`src/rtl/instr_stream_encoder_pkg.sv`:
```
// Shared RV32I encoding definitions: instruction kinds, opcodes, NOP word and
// loader FSM states.
package rv32_encoder_pkg;

    typedef enum logic [2:0] {
        KIND_R      = 3'd0,
        KIND_I      = 3'd1,
        KIND_LOAD   = 3'd2,
        KIND_STORE  = 3'd3,
        KIND_BRANCH = 3'd4,
        KIND_JAL    = 3'd5
    } instr_kind_e;

    localparam logic [6:0] OP_R      = 7'b0110011;
    localparam logic [6:0] OP_I      = 7'b0010011;
    localparam logic [6:0] OP_LOAD   = 7'b0000011;
    localparam logic [6:0] OP_STORE  = 7'b0100011;
    localparam logic [6:0] OP_BRANCH = 7'b1100011;
    localparam logic [6:0] OP_JAL    = 7'b1101111;

    // addi x0, x0, 0
    localparam logic [31:0] NOP_WORD = 32'h0000_0013;

    typedef enum logic [1:0] {
        ST_IDLE   = 2'd0,
        ST_ACCEPT = 2'd1,
        ST_WRITE  = 2'd2,
        ST_DONE   = 2'd3
    } fsm_state_e;

endpackage

```
`src/rtl/instr_field_encoder.sv`:
```
// Combinational RV32I packer: turns kind/fields/immediate into a 32-bit word and
// reports whether the immediate (and kind) is encodable; otherwise emits NOP.
module instr_field_encoder
    import rv32_encoder_pkg::*;
(
    input  logic [2:0]  kind_i,
    input  logic [4:0]  rd_i,
    input  logic [4:0]  rs1_i,
    input  logic [4:0]  rs2_i,
    input  logic [2:0]  funct3_i,
    input  logic [6:0]  funct7_i,
    input  logic [31:0] imm_i,
    output logic [31:0] word_o,
    output logic        imm_ok_o
);

    logic        fits12;
    logic        fits13;
    logic        fits21;
    logic [31:0] raw_word;
    logic        raw_ok;

    // A value fits an N-bit signed field when all bits above N-1 equal the sign bit.
    assign fits12 = (&imm_i[31:11]) | ~(|imm_i[31:11]);
    assign fits13 = (&imm_i[31:12]) | ~(|imm_i[31:12]);
    assign fits21 = (&imm_i[31:20]) | ~(|imm_i[31:20]);

    always_comb begin
        raw_word = NOP_WORD;
        raw_ok   = 1'b0;
        case (kind_i)
            KIND_R: begin
                raw_ok   = 1'b1;
                raw_word = {funct7_i, rs2_i, rs1_i, funct3_i, rd_i, OP_R};
            end
            KIND_I: begin
                raw_ok   = fits12;
                raw_word = {imm_i[11:0], rs1_i, funct3_i, rd_i, OP_I};
            end
            KIND_LOAD: begin
                raw_ok   = fits12;
                raw_word = {imm_i[11:0], rs1_i, funct3_i, rd_i, OP_LOAD};
            end
            KIND_STORE: begin
                raw_ok   = fits12;
                raw_word = {imm_i[11:5], rs2_i, rs1_i, funct3_i, imm_i[4:0], OP_STORE};
            end
            KIND_BRANCH: begin
                raw_ok   = fits13 & ~imm_i[0];
                raw_word = {imm_i[12], imm_i[10:5], rs2_i, rs1_i, funct3_i,
                            imm_i[4:1], imm_i[11], OP_BRANCH};
            end
            KIND_JAL: begin
                raw_ok   = fits21 & ~imm_i[0];
                raw_word = {imm_i[20], imm_i[10:1], imm_i[11], imm_i[19:12], rd_i, OP_JAL};
            end
            default: begin
                raw_ok   = 1'b0;
                raw_word = NOP_WORD;
            end
        endcase
    end

    assign imm_ok_o = raw_ok;
    assign word_o   = raw_ok ? raw_word : NOP_WORD;

endmodule

```
`src/rtl/instr_stream_encoder.sv`:
```
// Program loader: accepts field-level requests one at a time, encodes them and
// writes the words to consecutive instruction-memory addresses.
module instr_stream_encoder
    import rv32_encoder_pkg::*;
#(
    parameter int ADDR_W = 32
) (
    input  logic              clk,
    input  logic              rst,
    input  logic              start,
    input  logic [ADDR_W-1:0] base_addr,
    input  logic [15:0]       prog_len,
    input  logic              req_valid,
    output logic              req_ready,
    input  logic [2:0]        req_kind,
    input  logic [4:0]        req_rd,
    input  logic [4:0]        req_rs1,
    input  logic [4:0]        req_rs2,
    input  logic [2:0]        req_funct3,
    input  logic [6:0]        req_funct7,
    input  logic [31:0]       req_imm,
    output logic              imem_we,
    output logic [ADDR_W-1:0] imem_addr,
    output logic [31:0]       imem_wdata,
    output logic              busy,
    output logic              done,
    output logic              err,
    output logic [1:0]        state_dbg
);

    // Handshake: a request transfers on a rising edge where req_valid && req_ready;
    // req_ready is high only in ACCEPT, so at most one request per two cycles.

    fsm_state_e        state_q, state_d;
    logic [ADDR_W-1:0] addr_q, addr_d;
    logic [ADDR_W-1:0] waddr_q, waddr_d;
    logic [31:0]       wdata_q, wdata_d;
    logic [15:0]       len_q, len_d;
    logic [15:0]       count_q, count_d;
    logic              err_q, err_d;
    logic [31:0]       enc_word;
    logic              enc_ok;

    instr_field_encoder u_field_enc (
        .kind_i   (req_kind),
        .rd_i     (req_rd),
        .rs1_i    (req_rs1),
        .rs2_i    (req_rs2),
        .funct3_i (req_funct3),
        .funct7_i (req_funct7),
        .imm_i    (req_imm),
        .word_o   (enc_word),
        .imm_ok_o (enc_ok)
    );

    always_comb begin
        state_d = state_q;
        addr_d  = addr_q;
        waddr_d = waddr_q;
        wdata_d = wdata_q;
        len_d   = len_q;
        count_d = count_q;
        err_d   = err_q;
        case (state_q)
            ST_IDLE: begin
                if (start) begin
                    addr_d  = base_addr & ~ADDR_W'(3);
                    len_d   = prog_len;
                    count_d = '0;
                    err_d   = 1'b0;
                    state_d = (prog_len == 16'd0) ? ST_DONE : ST_ACCEPT;
                end
            end
            ST_ACCEPT: begin
                if (req_valid) begin
                    wdata_d = enc_word;
                    waddr_d = addr_q;
                    // err becomes visible in the WRITE cycle of the substituted NOP
                    if (!enc_ok) begin
                        err_d = 1'b1;
                    end
                    state_d = ST_WRITE;
                end
            end
            ST_WRITE: begin
                addr_d  = addr_q + ADDR_W'(4);
                count_d = count_q + 16'd1;
                state_d = (count_q + 16'd1 == len_q) ? ST_DONE : ST_ACCEPT;
            end
            ST_DONE: begin
                state_d = ST_IDLE;
            end
            default: begin
                state_d = ST_IDLE;
            end
        endcase
    end

    always_ff @(posedge clk) begin
        if (rst) begin
            state_q <= ST_IDLE;
            addr_q  <= '0;
            waddr_q <= '0;
            wdata_q <= '0;
            len_q   <= '0;
            count_q <= '0;
            err_q   <= 1'b0;
        end else begin
            state_q <= state_d;
            addr_q  <= addr_d;
            waddr_q <= waddr_d;
            wdata_q <= wdata_d;
            len_q   <= len_d;
            count_q <= count_d;
            err_q   <= err_d;
        end
    end

    assign req_ready  = (state_q == ST_ACCEPT);
    assign imem_we    = (state_q == ST_WRITE);
    assign busy       = (state_q != ST_IDLE);
    assign done       = (state_q == ST_DONE);
    assign err        = err_q;
    assign imem_addr  = waddr_q;
    assign imem_wdata = wdata_q;
    assign state_dbg  = state_q;

endmodule

```
`config.mk`:
```
export PLATFORM = ihp-sg13g2
export DESIGN_NAME = instr_stream_encoder
export DESIGN_NICKNAME = d
export VERILOG_FILES = /design/src/rtl/instr_stream_encoder_pkg.sv /design/src/rtl/instr_field_encoder.sv /design/src/rtl/instr_stream_encoder.sv
export SDC_FILE = /design/constraint.sdc
export NUM_CORES = 1
export LEC_CHECK = 0
export ABC_AREA = 1
export BUFFER_PORTS_ARGS = -buffer_cell sg13g2_buf_2
export CORE_MARGIN = 35
export CORE_UTILIZATION = 40
export DETAILED_ROUTE_END_ITERATION = 8
export PLACE_DENSITY = 0.65
export SYNTH_ARGS = -nofsm -noshare
export SYNTH_HDL_FRONTEND = slang
export SYNTH_SLANG_ARGS = --single-unit
```
`constraint.sdc`:
```
create_clock -name clk -period 2 [get_ports clk]
set_input_delay 0 -clock clk [delete_from_list [all_inputs] [get_ports clk]]
set_output_delay 0 -clock clk [all_outputs]
set_load 0.005 [all_outputs]
```
==> results of run 1 <==
-- stage by stage --
stage                     power [uW]  instance area (sq um)
after floorplan                 4170                  13400
after global placement          4460                  15100
after detailed placement        4470                  15100
after CTS                       7970                  18400
after global routing            8220                  18600
final                           7940                  18600
-- worst max-delay path by stage --
stage / cells past startpoint / end
4_1_cts: 14 / addr_q[28]
3_3_place_gp: 14 / addr_q[28]
2_1_floorplan: 14 / addr_q[28]
6_report: 14 / addr_q[27]
3_5_place_dp: 14 / addr_q[28]
5_1_grt: 14 / addr_q[28]
-- worst max-delay path, stage by stage (launching register included) --
cell and delay (ns):
dfrbpq_1 0.20, nand2_1 0.08, nor2_2 0.08, nand4_1 0.18, nor3_2 0.12, nand4_1 0.18, nor3_2 0.14, nand4_1 0.18
nor3_2 0.23, buf_1 0.12, nand3_1 0.06, nand2_1 0.05, nand2_1 0.04, a21o_1 0.11, a21oi_1 0.06
-- final cells by class --
class / count / area (sq um)
Clock buffer: 49 / 1500
Inverter: 104 / 568
Clock inverter: 3 / 16.3
Fill cell: 1625 / 12100
Tie cell: 127 / 922
Sequential cell: 125 / 6130
Multi-Input combinational cell: 546 / 5310
Timing Repair Buffer: 386 / 4130
-- repair_timing --
action                                  4_1_cts  5_1_grt
hold endpoints to repair                     79        0
hold buffers                                110        0
resized for setup                             0        9
endpoints found under the setup margin        0        9
setup buffers                                 0       13
-- flip-flops by register name, indices dropped and copies added, names as in the netlist --
name and flops:
addr_q 30, imem_wdata 30, err 1, imem_addr 30, len_q 16, state_dbg 2, count_q 16
-- metal layers --
metal   vias up  track usage, %  wire length [um]
Metal3      146            11.8             15200
Metal2     3120            18.4             18900
Metal1     3801               -                 -
Metal4        2          0.0695               726
Metal5        -               0                 1
-- report_power, final --
| group | internal, uW | switching (uW) |
|---|---|---|
| logic | 426 | 473 |
| registers | 3630 | 86.0 |
| clock network | 2370 | 955 |
-- placed cells by master, fill, tap and decap left out, drive strengths merged, types with 7 or more instances in the layout --
cell / instances
a21o: 14
a21oi: 106
a221oi: 15
a22oi: 26
buf: 325
dfrbpq: 125
dlygate4sd3: 110
inv: 107
nand2: 87
nand2b: 12
nand3: 32
nand3b: 13
nand4: 13
nor2: 55
nor2b: 7
nor3: 18
nor4: 12
o21ai: 91
tiehi: 125
xnor2: 30
xor2: 10
-- cells by family after synthesis --
group	after synthesis	synth area share, %
simple gates	254	17.8
buf+inv	161	8.72
compound gates	252	19.8
other cells	2	0.116
flops	125	49.0
xor+xnor	40	4.64
==> reports/metrics.yaml, run 1 <==
status:
  status: "complete, but fails checks"
  violations: "fanout limit"
power_and_ir_drop:
  power.density_nw_per_um2: 427
  power_leakage_uw: 0.893
  ir_drop_uv: 9610
synthesis:
  yosys.area.top_type_share_pct: 49.0
  mappedNetlistArea_sq_um: 12500
  ys_warn_count: 1
  ys_ff_latch: 125
  yosysUniqueCellTypes: 34
  yosysMostFrequentCell: "dfrbpq_1"
  postSynthAreaPerCell_sq_um: 15.0
  synth_top_area_cell: "dfrbpq_1"
  synth.top_cells.by_count: "125 x dfrbpq_1, 104 x a21oi_1, 103 x inv_1"
  postSynthCellCount: 834
  synth_area_leaders: "dfrbpq_1 49%, a21oi_1 7.5%, o21ai_1 6.6%"
  ys.flop_type: "dfrbpq_1"
  yosysSeqAreaShare_pct: 49.0
critical_path:
  crit_fanout: 6
  crit_start: "addr_q[9]"
  start_kind: "flop"
  end_kind: "flop"
  reg2reg_depth: 14
  r2r_slack_ns: 0.03
  cp.required_ns: 2.23
  critPathKind: "flop to flop"
  crit_arrival_ns: 2.20
  worstReg2RegStart: "addr_q[9]"
  reg2reg_to: "addr_q[27]"
cts:
  worstSkewPairLatency_ns: 0.37
  clkTransAtPathRegs_ns: 0.02
  cts_buffers: 49
  cts_tree: "built"
  clk_path_buf_depth: 3
  cts.sinks: 125
  h-tree-depth: 5
  root_buffer: "buf_8"
die:
  io-pin-count: 183
  die_w_um: 247
  core_sq_um: 30700
  initial_core_util_pct: 40.7
  dieArea_sq_um: 60900
  floorplan.rows: 46
  fp.dieH_um: 247
  tap_cells: 0
run:
  drv_cap: 0
global_routing:
  grt_pass1_vias: 7410
  globalRouteTotalUtil_pct: 7.41
  grt_max_degree: 17
  antenna_found_initial: 0
  overflow: 0
  grt_pass1_wl_mm: 52.3
final_layout:
  drive_gt1_share_pct: 19.3
  stdcell_count: 1340
  diodes: 0
  area_growth_pct: 48.6
  final_nets: 1451
  fin_util_pct: 60.5
timing:
  finalMaxSlewViolations: 0
  hold_violations: 0
  tns_ns: 0
  setup_viol: 0
  fin_crit_ns: 1.97
  fin_ws_ns: 0.0338
  finClkSkew_ns: 0.00753
  drv_fanout: 1
  hold_ws_ns: 0.0569
  max_freq_ghz: 0.509
  rsz0062_at_grt: "yes"
  slew_headroom_pct: 84.0
  tightest_slew_ns: 0.402
  period_share_pct: 98.3
routing:
  num_vias: 7069
  drtIter0Drc: 334
  wl_per_cell_um: 26.0
  drc: 0
  drt_wl_total_mm: 34.8
  vias_per_cell: 5.28
  antenna_left: 0
  firstDrtPassIters: 5
placement:
  dpl.hpwl_mm: 26.5
  gp_congestion: 0.576
  placed_cells: 1165
  io_buffers: 178
  post-place-ws_ns: 0.0540
worst_hold_path:
  holdPathEnd: "imem_wdata[20]"
  whs_path_depth: 6
  hp-start: "req_imm[11]"
  hold_class: "input pin to flop"
No activity file was read; power rests on OpenSTA's default activity.
==> inputs of run 2 (changes only) <==
--- a/config.mk
+++ b/config.mk
@@ -15,2 +15,3 @@
 export SYNTH_HDL_FRONTEND = slang
+export SYNTH_HIERARCHICAL = 1
 export SYNTH_SLANG_ARGS = --single-unit
==> constraint.sdc (replaced) <==
create_clock -name clk -period 2 [get_ports clk]
set_input_delay 0.4 -clock clk [delete_from_list [all_inputs] [get_ports clk]]
set_output_delay 0.4 -clock clk [all_outputs]
set_load 0.005 [all_outputs]
==> run 2 against run 1 <==
Compared with the run above:
- worst hold slack better by 0.13 ns
- final cell count down 3.7%
- synthesized area up 2.1%
- die area grew 1.5%
- clock-buffer cell count is 2 higher
- routed wire length down 6.3%
- critical endpoint is now addr_q[30]
- highest routed layer unchanged
- critical path depth rose by 1
- register-to-register slack worse by 0.16 ns
- clock power is essentially flat
- sequential power grew 3%
- the run ends with fanout limit, setup timing unresolved
==> reports/metrics.yaml, run 2 <==
global_routing:
  grt_max_degree: 17  # unchanged
  globalRouteTotalUtil_pct: 6.78  # -0.62 points
  grt_pass1_vias: 6899  # -6.9%
  antenna_found_initial: 0  # unchanged
  grt_pass1_wl_mm: 47.6  # -9.0%
  overflow: 0  # unchanged
critical_path:
  cp.required_ns: 2.24  # about the same
  cp_top_family: "simple AND/OR/NAND/NOR gates"
  start_kind: "flop"
  worst_path_most_repeated_cell: "nor3_2"
  crit_start: "addr_q[2]"
  critPathKind: "flop to flop"
  crit_fanout: 3  # -3
  max_stage_delay_ns: 0.19  # -0.04 ns
  cp_cell_sequence: "nand3_1 -> nor3_2 -> nand4_1 -> nor3_2 -> nand4_1 -> nor3_2 -> nand4_1 -> nor3_2 -> nand4_1 -> nor3_2 -> buf_2 -> nand2_2 -> xnor2_1 -> o21ai_1 -> a21oi_1"
  worstReg2RegStart: "addr_q[2]"
  worst-path-buf-inv: 1  # unchanged
  end_kind: "flop"
  crit_arrival_ns: 2.36  # +0.16 ns
  cp_slowest_cell: "nand4_1"
run:
  drv_cap: 0  # unchanged
timing:
  finClkSkew_ns: 0.00803  # +0.000501 ns
  hold_ws_ns: 0.191  # +0.135 ns
  rsz0062_at_grt: "yes"
  drv_fanout: 1  # unchanged
  period_share_pct: 106  # +8.0 points
  slew_headroom_pct: 88.0  # +4.1 points
  max_freq_ghz: 0.470  # -7.5%
  hold_violations: 0  # unchanged
  fin_ws_ns: -0.126  # -0.159 ns
  finalMaxSlewViolations: 0  # unchanged
  tightest_slew_ns: 0.300  # -0.102 ns
  tns_ns: -0.736  # -0.736 ns
  setup_viol: 8  # +8
  fin_crit_ns: 2.13  # +0.159 ns
cts:
  cts_tree: "built"
  clkTransAtPathRegs_ns: 0.02  # about the same
  root_buffer: "buf_8"
  h-tree-depth: 5  # unchanged
  cts.sinks: 127  # +1.6%
  cts_buffers: 49  # unchanged
  worstSkewPairLatency_ns: 0.37  # about the same
  clk_path_buf_depth: 3  # unchanged
  ctsHoldBuffers: 0  # -100%
placement:
  io_buffers: 178  # unchanged
  dpl.hpwl_mm: 26.7  # +0.84%
  gp_congestion: 0.577  # +0.21%
worst_hold_path:
  hp-start: "rst"
  hold_class: "input pin to flop"
final_layout:
  layout_common_cells: "187 x buf_2, 134 x o21ai_1, 129 x tiehi"
  final_nets: 1401  # -3.4%
  largest_register_ffs: 32
  layout_commonest_cell: "buf_2"
  drive_gt1_share_pct: 22.7  # +3.4 points
  area_growth_pct: 35.5
  n_fill_cell: 1804  # +11%
  diodes: 0  # unchanged
die:
  tap_cells: 0  # unchanged
  die_w_um: 249  # +0.74%
  floorplan.rows: 46  # unchanged
  core_sq_um: 31000  # +1.1%
  io-pin-count: 183  # unchanged
  fp.dieH_um: 249  # +0.74%
  initial_core_util_pct: 41.1  # +0.40 points
  dieArea_sq_um: 61800  # +1.5%
synthesis:
  ys.flop_type: "dfrbpq_1"
  postSynthAreaPerCell_sq_um: 14.6  # -2.8%
  yosysMostFrequentCell: "o21ai_1"
  synth.top_cells.by_count: "134 x o21ai_1, 127 x dfrbpq_1, 114 x a21oi_1"
  postSynthCellCount: 876  # +5.0%
  synth_area_leaders: "dfrbpq_1 49%, o21ai_1 9.5%, a21oi_1 8.1%"
  ys_ff_latch: 127  # +1.6%
  yosysSeqAreaShare_pct: 48.7  # -0.23 points
  yosys.area.top_type_share_pct: 48.7  # -0.23 points
  yosysUniqueCellTypes: 29  # -15%
  ys_warn_count: 4  # +3
  synth_top_area_cell: "dfrbpq_1"
  mappedNetlistArea_sq_um: 12800  # +2.1%
routing:
  firstDrtPassIters: 5  # unchanged
  num_vias: 6786  # -4.0%
  drt_wl_total_mm: 32.6  # -6.3%
  wl_metal3_mm: 15.0  # -0.75%
  wl_per_cell_um: 25.3  # -2.7%
  drc: 0  # unchanged
  wl_metal4_um: 890  # +23%
  antenna_left: 0  # unchanged
  vias_per_cell: 5.26  # -0.28%
  drtIter0Drc: 353  # +5.7%
  metal2Wirelength_mm: 16.7  # -12%
status:
  violations: "fanout limit, setup timing"
  status: "complete, but fails checks"
power_and_ir_drop:
  power.density_nw_per_um2: 462  # +8.2%
  ir_drop_uv: 7380  # -23%
  power_leakage_uw: 0.947  # +6.0%
==> run 2: changes by cell type after synthesis, sizes merged, moves of 5 or more <==
cell    delta
nand3b    -13
a21oi      +9
nand4      -5
inv       +12
nand2     +25
nand3     -11
o21ai     +43
a221oi     -7
nand2b     -5
nor4       -7
nor2b      +5
==> run 2: cell type report <==
cell class              count  area (sq um)  share of cell area, %
tie cells                 131           951                   5.50
repair buffers            292          2460                   14.2
clock inverters             1          5.44                 0.0315
multi-input cells         572          5480                   31.7
flip-flops and latches    127          6230                   36.0
inverters                 116           655                   3.79
clock buffers              51          1520                   8.78
==> run 2: worst reg2reg max path: stages, from the launching register on <==
cell	delay [ns]
dfrbpq_2	0.18
nand3_1	0.14
nor3_2	0.11
nand4_1	0.16
nor3_2	0.11
nand4_1	0.16
nor3_2	0.12
nand4_1	0.19
nor3_2	0.12
nand4_1	0.16
nor3_2	0.13
buf_2	0.12
nand2_2	0.05
xnor2_1	0.09
o21ai_1	0.09
a21oi_1	0.07
==> run 2: power breakdown <==
part,switching (uW),internal [uW]
sequential,92.4,3740
clock,960,2380
combinational,495,326
total,1550,6450
==> run 2: final timing paths <==
kind | end | slack, ns | cells after the start
hold reg to reg | imem_wdata[18] | 0.28 | 2
setup / recovery | addr_q[30] | -0.13 | 15
hold / removal | addr_q[27] | 0.19 | 2
setup reg to reg | addr_q[30] | -0.13 | 15
==> run 2: kinds of logic (layout without fill, tap and decap cells) <==
logic type	Yosys count	after routing	share of synthesized area (%)
AO/OA/AOI/OAI	297	297	22.3
AND/OR/NAND/NOR	232	232	15.2
buffers and inverters	174	460	8.71
flip-flops	127	127	48.7
XOR/XNOR	43	43	4.89
other	3	131	0.171
==> run 2: repair_timing <==
item	CTS	global route
resized for setup	6	17
hold endpoints to repair	0	0
pin swaps	2	11
endpoints found under the setup margin	9	13
setup buffers	9	5
==> run 2: layer usage <==
metal | vias up | global-route usage [%] | share of wire [%]
Metal3 | 131 | 11.3 | 46
Metal1 | 3704 | - | -
Metal2 | 2949 | 16.3 | 51
Metal4 | 2 | 0 | 2.7
Metal5 | - | 0 | 0.0061
==> run 2: through the flow <==
stage	instance area [sq um]	setup WS, ns	power [uW]	cells	util (%)
after floorplan	13700	-0.335	4310	1004	-
after global placement	15600	-0.140	4670	1225	50.3
after detailed placement	15600	-0.169	4680	1225	50.3
after CTS	17200	-0.150	8040	1286	55.4
after global routing	17300	-0.311	8300	1290	55.7
final	17300	-0.126	8000	1290	55.7
